[config.mk]
export PLATFORM = ihp-sg13g2
export DESIGN_NAME = clk_switch_ctrl
export DESIGN_NICKNAME = d
export VERILOG_FILES = /design/src/rtl/clk_switch_ctrl.sv
export SDC_FILE = /design/constraint.sdc
export NUM_CORES = 1
export LEC_CHECK = 0
export ABC_AREA = 1
export BUFFER_PORTS_ARGS = -buffer_cell sg13g2_buf_2
export CAP_MARGIN = 20
export CELL_PAD_IN_SITES_DETAIL_PLACEMENT = 1
export CELL_PAD_IN_SITES_GLOBAL_PLACEMENT = 2
export CORE_MARGIN = 20
export CORE_UTILIZATION = 29
export DETAILED_ROUTE_END_ITERATION = 10
export GPL_TIMING_DRIVEN = 0
export PLACE_DENSITY = 0.68
export REMOVE_ABC_BUFFERS = 1
export SLEW_MARGIN = 20
export SYNTH_ARGS = -nofsm -noshare
export SYNTH_HDL_FRONTEND = slang
export SYNTH_SLANG_ARGS = --single-unit
[constraint.sdc]
create_clock -name aclk -period 1.11 [get_ports aclk]
set_clock_uncertainty 0.15 [all_clocks]
set_input_delay 0.2775 -clock aclk [delete_from_list [all_inputs] [get_ports aclk]]
set_output_delay 0.2775 -clock aclk [all_outputs]
set_load 0.1 [all_outputs]
[src/rtl/clk_switch_ctrl.sv]
// Break-before-make clock source switch controller: drives one-hot clock enables
// for N global buffers and inserts a programmable all-off gap on every change.
module clk_switch_ctrl #(
  parameter int NUM_CLKS    = 4,
  parameter int SEL_W       = $clog2(NUM_CLKS),
  parameter int DEAD_CYCLES = 8,
  parameter int DEFAULT_SEL = 0
) (
  input  logic                aclk,
  input  logic                areset,
  input  logic [SEL_W-1:0]    sel_req,
  input  logic                sel_valid,
  output logic                sel_ready,
  output logic [NUM_CLKS-1:0] clk_ce,
  output logic [SEL_W-1:0]    active_sel,
  output logic                busy,
  output logic                switch_done,
  output logic                sel_err
);

  localparam int CNT_W = $clog2(DEAD_CYCLES + 1);
  localparam int MAP_W = 1 << SEL_W;
  // Bit i is set when index i names a real clock source.
  localparam logic [MAP_W-1:0] VALID_MAP = {MAP_W{1'b1}} >> (MAP_W - NUM_CLKS);
  localparam logic [SEL_W-1:0] DEF_SEL   = SEL_W'(DEFAULT_SEL);

  typedef enum logic {RUN, GAP} state_t;

  state_t           state;
  logic [SEL_W-1:0] target;
  logic [CNT_W-1:0] dead_cnt;

  function automatic logic [NUM_CLKS-1:0] onehot(input logic [SEL_W-1:0] idx);
    logic [NUM_CLKS-1:0] v;
    v = '0;
    v[idx] = 1'b1;
    return v;
  endfunction

  assign sel_ready = (state == RUN);

  // The counter is loaded with DEAD_CYCLES on accept and the new enable is
  // raised on the edge where it reads 1, giving exactly DEAD_CYCLES dark cycles.
  always_ff @(posedge aclk) begin
    if (areset) begin
      state       <= RUN;
      clk_ce      <= onehot(DEF_SEL);
      active_sel  <= DEF_SEL;
      target      <= DEF_SEL;
      dead_cnt    <= '0;
      busy        <= 1'b0;
      switch_done <= 1'b0;
      sel_err     <= 1'b0;
    end else begin
      switch_done <= 1'b0;
      sel_err     <= 1'b0;
      case (state)
        RUN: begin
          if (sel_valid) begin
            if (!VALID_MAP[sel_req]) begin
              sel_err <= 1'b1;
            end else if (sel_req == active_sel) begin
              switch_done <= 1'b1;
            end else begin
              target   <= sel_req;
              clk_ce   <= '0;
              dead_cnt <= CNT_W'(DEAD_CYCLES);
              busy     <= 1'b1;
              state    <= GAP;
            end
          end
        end
        GAP: begin
          if (dead_cnt == CNT_W'(1)) begin
            clk_ce      <= onehot(target);
            active_sel  <= target;
            switch_done <= 1'b1;
            busy        <= 1'b0;
            state       <= RUN;
          end else begin
            dead_cnt <= dead_cnt - CNT_W'(1);
          end
        end
        default: state <= RUN;
      endcase
    end
  end

endmodule

After elaboration in Yosys (flattened, before gate mapping)
Cells that the tools add are included. Widths: inputs -> output; s select.

Multiplexer cells: 30. $lt $le $gt $ge: 3. Reduce and logical (&&, ||, !) cells: 6. Bitwise logic cells: 3. Shift-type cells: 0. Equality and inequality tests: 7. Divide/modulo/power cells: 0. Multiply operators: 0. Add/sub/neg operators: 1.

Operators with widths (count): $mux 4 (8); $pmux 4 s2 (2); $mux 1 (15); $reduce_and 4->1 (3); $lt 2x3->1 const B (2); $ne 2x2->1 const B (3); $pmux 1 s2 (3); $eq 4x1->1 const B (1); $ne 2x1->1 const B (2); $sub 4x1->4 const B (1); $not 1->1 (3); $reduce_or 3->1 (1); $bmux 1 s2 (1); $demux 1 s2 (1); $eq 2x2->1 (1); $ge 2x1->1 const B (1); $reduce_and 2->1 (1); $logic_and 1x1->1 (1).

Bits in read-only memories: 0. Register bits: 16. Latch bits: 0. Bits in writable memories: 0. Memories: 0.

Logic depth before layout (Yosys ltp)
Gate-level depths: netlist of the first run.

Depth in word-level cells: 6. Mapped depth: 7.

Least setup slack after synthesis of the first run
Ideal clock, no wire load.

Path kind: reg2reg. From: register active_sel[0]. To: register dead_cnt[2]. Arrival: 1015 ps. Cell stages (with the launch flop): 8. Period minus slack after synthesis: 1283 ps. Required time: 842 ps. Path slack: -173 ps. Path through: dfrbpq_1 > xnor2_1 > nand2_1 > nand2_2 > buf_8 > nand3_1 > nand2_1 > nor2b_1.

Cells in the longest elaborated chain, start to end: 3.

Ends and longest elaborated chain: from (decl) (RTL line 15) `output logic [SEL_W-1:0] active_sel,`; from (signal assigned) (RTL line 76) `active_sel <= target;`; $eq 2x2->1 (RTL line 62) `end else if (sel_req == active_sel) begin`; $ne 2x2->1 (no source line); $reduce_and 4->1 (no source line); to (signal assigned) (RTL line 67) `dead_cnt <= CNT_W'(DEAD_CYCLES);`; to (signal assigned) (RTL line 81) `dead_cnt <= dead_cnt - CNT_W'(1);`; to (decl) (RTL line 31) `logic [CNT_W-1:0] dead_cnt;`.

No other way between the ends. A chain may end at the register's enable or synchronous reset.

Worst setup path after layout of the first run
From: register dead_cnt[0]. To: register busy.

Cells in the longest elaborated chain, start to end: 3.

Ends and longest elaborated chain: $eq 4x1->1 (RTL line 74) `if (dead_cnt == CNT_W'(1)) begin`; $ne 2x1->1 (no source line); $reduce_and 4->1 (no source line); to (signal assigned) (RTL line 51) `busy <= 1'b0;`; to (signal assigned) (RTL line 68) `busy <= 1'b1;`; to (signal assigned) (RTL line 78) `busy <= 1'b0;`; to (decl) (RTL line 16) `output logic busy,`.

No other way between the ends.

==> flow_metrics.env, run 1 <==
export IMPL_drv_slew=0
export IMPL_finalNetCount=152
export IMPL_clk_latency_ns=0.18
export IMPL_taps=0
export IMPL_end_kind="register"
export IMPL_p_comb_share_pct=21.7
export IMPL_postRouteAntennaNets=0
export IMPL_cts_buffer_depth=2
export IMPL_wire_per_inst_um=19.8
export IMPL_intPower_w=0.00107
export IMPL_synth_top_area_share_pct=50.1
export IMPL_port_buffers=13
export IMPL_yosysMostFrequentCell="nand2_1"
export IMPL_wl_um=2900
export IMPL_synthDistinctLibCells=19
export IMPL_fillers=369
export IMPL_critPathMaxStageDelay_ns=0.20
export IMPL_synthTopCellsByCount="19 x nand2_1, 15 x dfrbpq_1, 13 x nand3_1"
export IMPL_cts_root_buf="buf_4"
export IMPL_area_growth_pct=30.4
export IMPL_grt_overflow=0
export IMPL_numCtsBuffers=5
export IMPL_core_um2=4800
export IMPL_die_h_um=111
export IMPL_hold_viol_final=0
export IMPL_cts_reportedPaths_clkPinSlew_ns=0.04
export IMPL_critPathLaunchType="register"
export IMPL_dr_pass1_iters=6
export IMPL_drcViolationCount=0
export IMPL_cts_tree="built"
export IMPL_finalInstanceArea_um2=1910
export IMPL_vias=734
export IMPL_die_area_um2=12300
export IMPL_timing_final_crit_share_pct=94.5
export IMPL_ys_seq_elements=15
export IMPL_drt_iter0_markers=38
export IMPL_worst_pin_slew_ns=0.220
export IMPL_n_antenna_cell=0
export IMPL_worstPathCellList="nor2b_2, nand3_1, buf_8, buf_2, nand2_1, a21oi_2"
export IMPL_period_needed_ns=1.05
export IMPL_antenna_found_initial=0
export IMPL_cts_hold_buf=0
export IMPL_slowest_stage="dfrbpq_2"
export IMPL_ys_seq_area_share_pct=50.1
export IMPL_synth_area_per_cell_um2=14.5
export IMPL_post_synth_top_area_cell="dfrbpq_1"
export IMPL_layout_drive_gt1_share_pct=24.0
export IMPL_slew_headroom_pct=91.2
export IMPL_grt_max_degree=9
export IMPL_fin_cells=146
export IMPL_required_ns=1.03
export IMPL_critPathKind="register to register"
export IMPL_cts_sinks=15
export IMPL_die_w_um=111
export IMPL_grt_pass1_vias=763
export IMPL_grt_pass1_wl_um=4670
export IMPL_place_congestion=0.484
export IMPL_switching_share_pct=25.0
export IMPL_dpl_hpwl_um=2140
export IMPL_yosysWarnings=1
export IMPL_gr_usage_all_layers_pct=3.61
export IMPL_start_util_pct=30.5
export IMPL_drv_fanout=0
export IMPL_row_count=18
export IMPL_ir_drop_mv=4.01
export IMPL_drv_cap=0
export IMPL_placedCellCount=129
export IMPL_synth_area_um2=1470
export IMPL_synth_main_ff_cell="dfrbpq_1"
export IMPL_p_leak_nw=173
export IMPL_hold_slack_ns=0.119
export IMPL_rsz0062_at_grt="yes"
export IMPL_setup_viol=0
export IMPL_outcome="completed"
export IMPL_arrival_ns=0.97
export IMPL_netSwitchingPower_w=0.000357
export IMPL_htreeDepth=2
export IMPL_hp_class="primary input to register"
export IMPL_synthCells=101
export IMPL_io_pins=15
export IMPL_seqPwrFrac_pct=57.3
export IMPL_clock_power_share_pct=21.0
export IMPL_place_area_um2=1670
export IMPL_cp_max_fo=7
export IMPL_yosys_top_cells_area="dfrbpq_1 50%, nand2_1 9.4%, nand3_1 8.0%, a21oi_1 4.3%, nor2b_1 4.3%"
export IMPL_fmax_mhz=954
export IMPL_power_density_nw_per_um2=746
export IMPL_via_per_inst=5.03
## metrics by stage
stage          setup slack, ns  total power (W)  utilization [%]  TNS [ns]
2_1_floorplan           -0.202          0.00103                -     -1.94
3_3_place_gp            -0.233          0.00109             34.2     -2.14
3_5_place_dp            -0.180          0.00110             34.8     -1.84
4_1_cts                 0.0250          0.00141             37.2         0
5_1_grt                -0.0233          0.00151             39.8   -0.0949
6_report                0.0613          0.00143             39.8         0
## path summary, 6_finish.rpt
kind                    start   end  slack, ns  depth (start not counted)
setup / recovery  dead_cnt[0]  busy       0.06                          6
hold / removal         areset  busy       0.12                          2
setup reg to reg  dead_cnt[0]  busy       0.06                          6
hold reg to reg          busy  busy       0.16                          2
## power by group through the flow
stage	combinational, W	clock [W]	sequential, W
after global routing	0.000342	0.000342	0.000822
after detailed placement	0.000271	0	0.000826
after CTS	0.000281	0.000314	0.000820
final	0.000309	0.000300	0.000818
after global placement	0.000263	0	0.000824
after floorplan	0.000140	0	0.000893
## flip-flops by register name, summed over array words and instances, names as in the netlist
name	cells
active_sel	2
busy	1
clk_ce	4
dead_cnt	4
state	1
switch_done	1
target	2
## cell usage in the layout (no fill, tap or decap), drive strengths merged
master	n
nand2	22
a21oi	7
nand2b	1
tiehi	15
buf	33
nor3	4
xnor2	3
tielo	1
o21ai	4
dfrbpq	15
inv	13
nor2b	8
nor2	7
nand3	13
## cell type report
| type | count | area, um2 | share of cell area [%] |
|---|---|---|---|
| Multi-Input combinational cell | 69 | 613 | 32.1 |
| Clock inverter | 1 | 5.44 | 0.285 |
| Timing Repair Buffer | 28 | 294 | 15.4 |
| Clock buffer | 5 | 72.6 | 3.80 |
| Inverter | 12 | 68.9 | 3.61 |
| Tie cell | 16 | 116 | 6.07 |
| Sequential cell | 15 | 742 | 38.8 |
## per-layer routing
metal | part of all wire, % | up-vias | wire, um | global-route usage [%]
Metal5 | 0.10 | - | 3 | 0
Metal1 | - | 409 | - | -
Metal4 | 0.59 | 2 | 17 | 0
Metal3 | 46 | 4 | 1330 | 5.87
Metal2 | 53 | 319 | 1550 | 8.96
## critical path, delay by kind of cell, from the launching register on
kind | cells | cell delay, ns
flip-flops | 1 | 0.20
AND/OR/NAND/NOR | 3 | 0.31
buffers and inverters | 2 | 0.21
AO/OA/AOI/OAI | 1 | 0.05
## logic make-up (layout without fill, tap and decap cells)
| family | count (synthesis) | in the layout | share of synthesized area, % |
|---|---|---|---|
| AOI/OAI and AO/OA | 11 | 11 | 6.81 |
| xor gates and xnor gates | 3 | 3 | 2.97 |
| and+or+nand+nor | 55 | 55 | 31.4 |
| DFF | 15 | 15 | 50.1 |
| buffers and inverters | 15 | 46 | 7.67 |
| other | 2 | 16 | 0.990 |
## what timing repair did
action | CTS | global route
setup endpoints to repair | 13 | 11
setup buffers | 1 | 10
gates resized for setup | 8 | 12
pin swaps | 0 | 3
Note: power is estimated with default switching activity, not from simulation.
==> inputs of run 2 (changes only) <==
- MAX_ROUTING_LAYER: default -> Metal4
- PLACE_DENSITY: 0.68 -> default
- PLACE_DENSITY_LB_ADDON: default -> 0.1
==> flow_metrics.env, run 2 (synthesis gave the netlist of run 1 again) <==
export IMPL_outcome="completed"
export IMPL_die_h_um=111
export IMPL_layout_drive_gt1_share_pct=22.4
export IMPL_regToRegSetupSlack_ns=0.06
export IMPL_timing_final_crit_share_pct=94.9
export IMPL_place_area_um2=1670
export IMPL_taps=0
export IMPL_start_util_pct=30.5
export IMPL_drv_slew=0
export IMPL_die_area_um2=12300
export IMPL_gr_usage_all_layers_pct=4.93
export IMPL_area_growth_pct=27.6
export IMPL_top_regs="clk_ce x4, dead_cnt x4"
export IMPL_required_ns=0.68
export IMPL_mostFrequentLayoutCells="19 x nand2_1, 15 x tiehi, 13 x nand3_1, 13 x buf_2"
export IMPL_postRouteAntennaNets=0
export IMPL_drv_fanout=0
export IMPL_finalNetCount=149
export IMPL_setup_slack_ns=0.0569
export IMPL_die_w_um=111
export IMPL_clk_latency_ns=0.18
export IMPL_hold_viol_final=0
export IMPL_cts_buffer_depth=2
export IMPL_antenna_found_initial=0
export IMPL_setup_viol=0
export IMPL_grt_max_degree=9
export IMPL_wl_um=2870
export IMPL_worst_pin_slew_ns=0.219
export IMPL_row_count=18
export IMPL_dp_slack_ns=-0.159
export IMPL_finalInstanceArea_um2=1870
export IMPL_period_needed_ns=1.05
export IMPL_arrival_ns=0.63
export IMPL_slew_headroom_pct=91.3
export IMPL_end_kind="primary output"
export IMPL_power_density_nw_per_um2=758
export IMPL_port_buffers=13
export IMPL_ir_drop_mv=4.30
export IMPL_place_congestion=0.567
export IMPL_io_pins=15
export IMPL_cts_sinks=15
export IMPL_grt_pass1_wl_um=4670
export IMPL_n_antenna_cell=0
export IMPL_drcViolationCount=0
export IMPL_cts_reportedPaths_clkPinSlew_ns=0.04
export IMPL_vias=704
export IMPL_htreeDepth=2
export IMPL_core_um2=4800
export IMPL_wire_per_inst_um=20.1
export IMPL_grt_overflow=0
export IMPL_via_per_inst=4.92
export IMPL_p_leak_nw=178
export IMPL_cts_tree="built"
export IMPL_critPathLaunchType="register"
export IMPL_cp_max_fo=8
export IMPL_fmax_mhz=950
export IMPL_critPathKind="register to primary output"
export IMPL_numCtsBuffers=5
export IMPL_dr_pass1_iters=3
export IMPL_rsz0062_at_grt="yes"
export IMPL_cts_root_buf="buf_4"
export IMPL_dpl_hpwl_um=2120
export IMPL_drv_cap=0
export IMPL_hp_class="primary input to register"
export IMPL_drt_iter0_markers=22
export IMPL_layout_commonest_cell="nand2_1"
export IMPL_grt_pass1_vias=789
[run 2: area by class of cell]
type / instances / area (um2)
fillers: 365 / 2930
flip-flops and latches: 15 / 742
multi-input cells: 69 / 604
repair buffers: 25 / 261
tie cells: 16 / 116
clock buffers: 5 / 72.6
inverters: 12 / 68.9
clock inverters: 1 / 5.44
[run 2: worst paths after layout]
kind | from | endpoint | depth (start not counted)
max reg2reg | dead_cnt[0] | clk_ce[3] | 6
min | areset | switch_done | 2
max | state | sel_ready | 2
min reg2reg | busy | busy | 2
[run 2: timing repair]
item                                    4_1_cts  5_1_grt
gates resized for setup                       8        8
setup buffers                                 1        7
pin swaps                                     0        4
hold buffers                                  0        0
endpoints found under the setup margin       12        9
[run 2: per-layer routing]
| metal | GRT usage [%] | vias up | part of all wire (%) | wire, um |
|---|---|---|---|---|
| Metal1 | - | 398 | - | - |
| Metal2 | 8.92 | 304 | 56 | 1610 |
| Metal3 | 5.64 | 2 | 44 | 1260 |
| Metal4 | 0 | 0 | 0.24 | 7 |
| Metal5 | - | - | 0 | 0 |
[run 2: worst max-delay path, cell delays in order (launching register included)]
cell	delay, ns
dfrbpq_2	0.24
inv_2	0.08
buf_8	0.12
[run 2: stage by stage]
step	TNS, ns	hold slack, ns	utilization (%)	instances	power, W
after floorplan	-1.94	0.143	-	112	0.00103
after global placement	-2.08	0.136	34.2	125	0.00109
after detailed placement	-1.72	0.148	34.8	129	0.00110
after CTS	0	0.113	37.2	136	0.00141
after global routing	-0.0318	0.117	39.0	143	0.00149
final	0	0.114	39.0	143	0.00142
[run 2: where the power goes]
part | switching (W) | internal [W]
Clock | 0.000134 | 0.000168
Combinational | 0.000195 | 0.0000994
Sequential | 0.0000267 | 0.000795
Total | 0.000356 | 0.00106
==> inputs of run 3 (changes only) <==
- CORE_UTILIZATION: 29 -> 34
==> flow_metrics.env, run 3 (synthesis gave the netlist of run 1 again) <==
export IMPL_outcome="completed"
export IMPL_die_area_um2=11200
export IMPL_die_h_um=106
export IMPL_core_um2=3950
export IMPL_mostFrequentLayoutCells="18 x nand2_1, 18 x buf_2, 15 x tiehi"
export IMPL_drt_iter0_markers=27
export IMPL_netSwitchingPower_w=0.000345
export IMPL_htreeDepth=2
export IMPL_critPathLaunchType="register"
export IMPL_power_density_nw_per_um2=716
export IMPL_grt_pass1_vias=788
export IMPL_postRouteAntennaNets=0
export IMPL_vias=702
export IMPL_rsz0062_at_grt="yes"
export IMPL_numCtsBuffers=5
export IMPL_grt_overflow=0
export IMPL_top_regs="clk_ce x4, dead_cnt x4"
export IMPL_seqPwrFrac_pct=61.5
export IMPL_setup_slack_ns=0.0484
export IMPL_grt_pass1_wl_um=4490
export IMPL_cp_top_family="simple AND/OR/NAND/NOR gates"
export IMPL_critPathMaxStageDelay_ns=0.20
export IMPL_antenna_found_initial=0
export IMPL_wl_metal4_um=5
export IMPL_grt_max_degree=9
export IMPL_dpl_hpwl_um=2090
export IMPL_cts_root_buf="buf_2"
export IMPL_clock_power_share_pct=15.8
export IMPL_switching_share_pct=26.0
export IMPL_wl_um=2850
export IMPL_row_count=16
export IMPL_wl_metal2_um=1560
export IMPL_ir_drop_mv=5.19
export IMPL_dp_slack_ns=-0.176
export IMPL_required_ns=1.03
export IMPL_hold_viol_final=0
export IMPL_p_leak_nw=124
export IMPL_port_buffers=13
export IMPL_period_needed_ns=1.06
export IMPL_cts_sinks=15
export IMPL_cts_buffer_depth=2
export IMPL_wire_per_inst_um=19.6
export IMPL_p_comb_share_pct=22.7
export IMPL_cts_tree="built"
export IMPL_cts_reportedPaths_clkPinSlew_ns=0.05
export IMPL_worst_pin_slew_ns=0.218
export IMPL_finalNetCount=151
export IMPL_worstPathCellList="nor2b_2, nand3_1, buf_8, buf_1, nand2_1, a21oi_1"
export IMPL_cp_num_buf_inv=2
export IMPL_slew_headroom_pct=91.3
export IMPL_dr_pass1_iters=4
export IMPL_place_congestion=0.601
export IMPL_drv_fanout=0
export IMPL_timing_final_crit_share_pct=95.6
export IMPL_top_layer="Metal4"
export IMPL_fmax_mhz=942
export IMPL_n_antenna_cell=0
export IMPL_drv_slew=0
export IMPL_fillers=303
export IMPL_arrival_ns=0.98
export IMPL_clk_latency_ns=0.18
export IMPL_die_w_um=106
export IMPL_drv_cap=0
export IMPL_utilization_pct=47.0
export IMPL_cp_max_fo=7
export IMPL_area_growth_pct=26.6
export IMPL_slowest_stage="dfrbpq_2"
export IMPL_layout_drive_gt1_share_pct=23.4
export IMPL_critPathKind="register to register"
export IMPL_gr_usage_all_layers_pct=5.37
export IMPL_start_util_pct=37.1
export IMPL_drcViolationCount=0
export IMPL_taps=0
export IMPL_intPower_w=0.000984
export IMPL_via_per_inst=4.84
export IMPL_end_kind="register"
export IMPL_io_pins=15
export IMPL_hp_class="primary input to register"
export IMPL_wl_metal3_um=1280
export IMPL_setup_viol=0
==> run 3: changes by cell type in the layout (fill, tap and decap cells not counted), sizes merged <==
| cell | delta |
|---|---|
| buf | +2 |
==> run 3: layer usage <==
layer	track usage (%)	vias to the layer above
Metal2	9.59	295
Metal5	-	-
Metal4	0	0
Metal3	6.21	4
Metal1	-	403
==> run 3: final timing paths <==
path                 startpoint            end  slack, ns  depth (start not counted)
hold / removal           areset    switch_done       0.11                          2
setup / recovery    dead_cnt[0]           busy       0.05                          6
hold reg to reg   active_sel[1]  active_sel[1]       0.16                          2
setup reg to reg    dead_cnt[0]           busy       0.05                          6
==> run 3: area by class of cell <==
class / instances / area (um2) / share of cell area (%)
flip-flops and latches: 15 / 742 / 40.0
multi-input cells: 69 / 611 / 32.9
repair buffers: 27 / 267 / 14.4
tie cells: 16 / 116 / 6.26
inverters: 12 / 68.9 / 3.71
clock buffers: 5 / 45.4 / 2.44
clock inverters: 1 / 5.44 / 0.293
==> run 3: through the flow <==
| stage | hold WS, ns | TNS, ns | power (W) | std cells | instance area, um2 |
|---|---|---|---|---|---|
| 2_1_floorplan | 0.143 | -1.94 | 0.00103 | 112 | 1520 |
| 3_3_place_gp | 0.136 | -1.82 | 0.00109 | 125 | 1640 |
| 3_5_place_dp | 0.160 | -1.69 | 0.00110 | 129 | 1670 |
| 4_1_cts | 0.101 | 0 | 0.00132 | 136 | 1760 |
| 5_1_grt | 0.0975 | -0.129 | 0.00139 | 145 | 1860 |
| 6_report | 0.108 | 0 | 0.00133 | 145 | 1860 |
==> run 3: timing repair <==
action | in CTS | in global routing
endpoints found under the setup margin | 13 | 12
hold buffers | 0 | 0
pin swaps | 0 | 2
gates resized for setup | 8 | 9
setup buffers | 1 | 9
==> run 3: power by group through the flow <==
stage / clock, W / sequential, W / combinational, W
after CTS: 0.000221 / 0.000818 / 0.000282
after global routing: 0.000239 / 0.000822 / 0.000332
after detailed placement: 0 / 0.000826 / 0.000272
after global placement: 0 / 0.000824 / 0.000262
after floorplan: 0 / 0.000893 / 0.000140
final: 0.000210 / 0.000818 / 0.000302
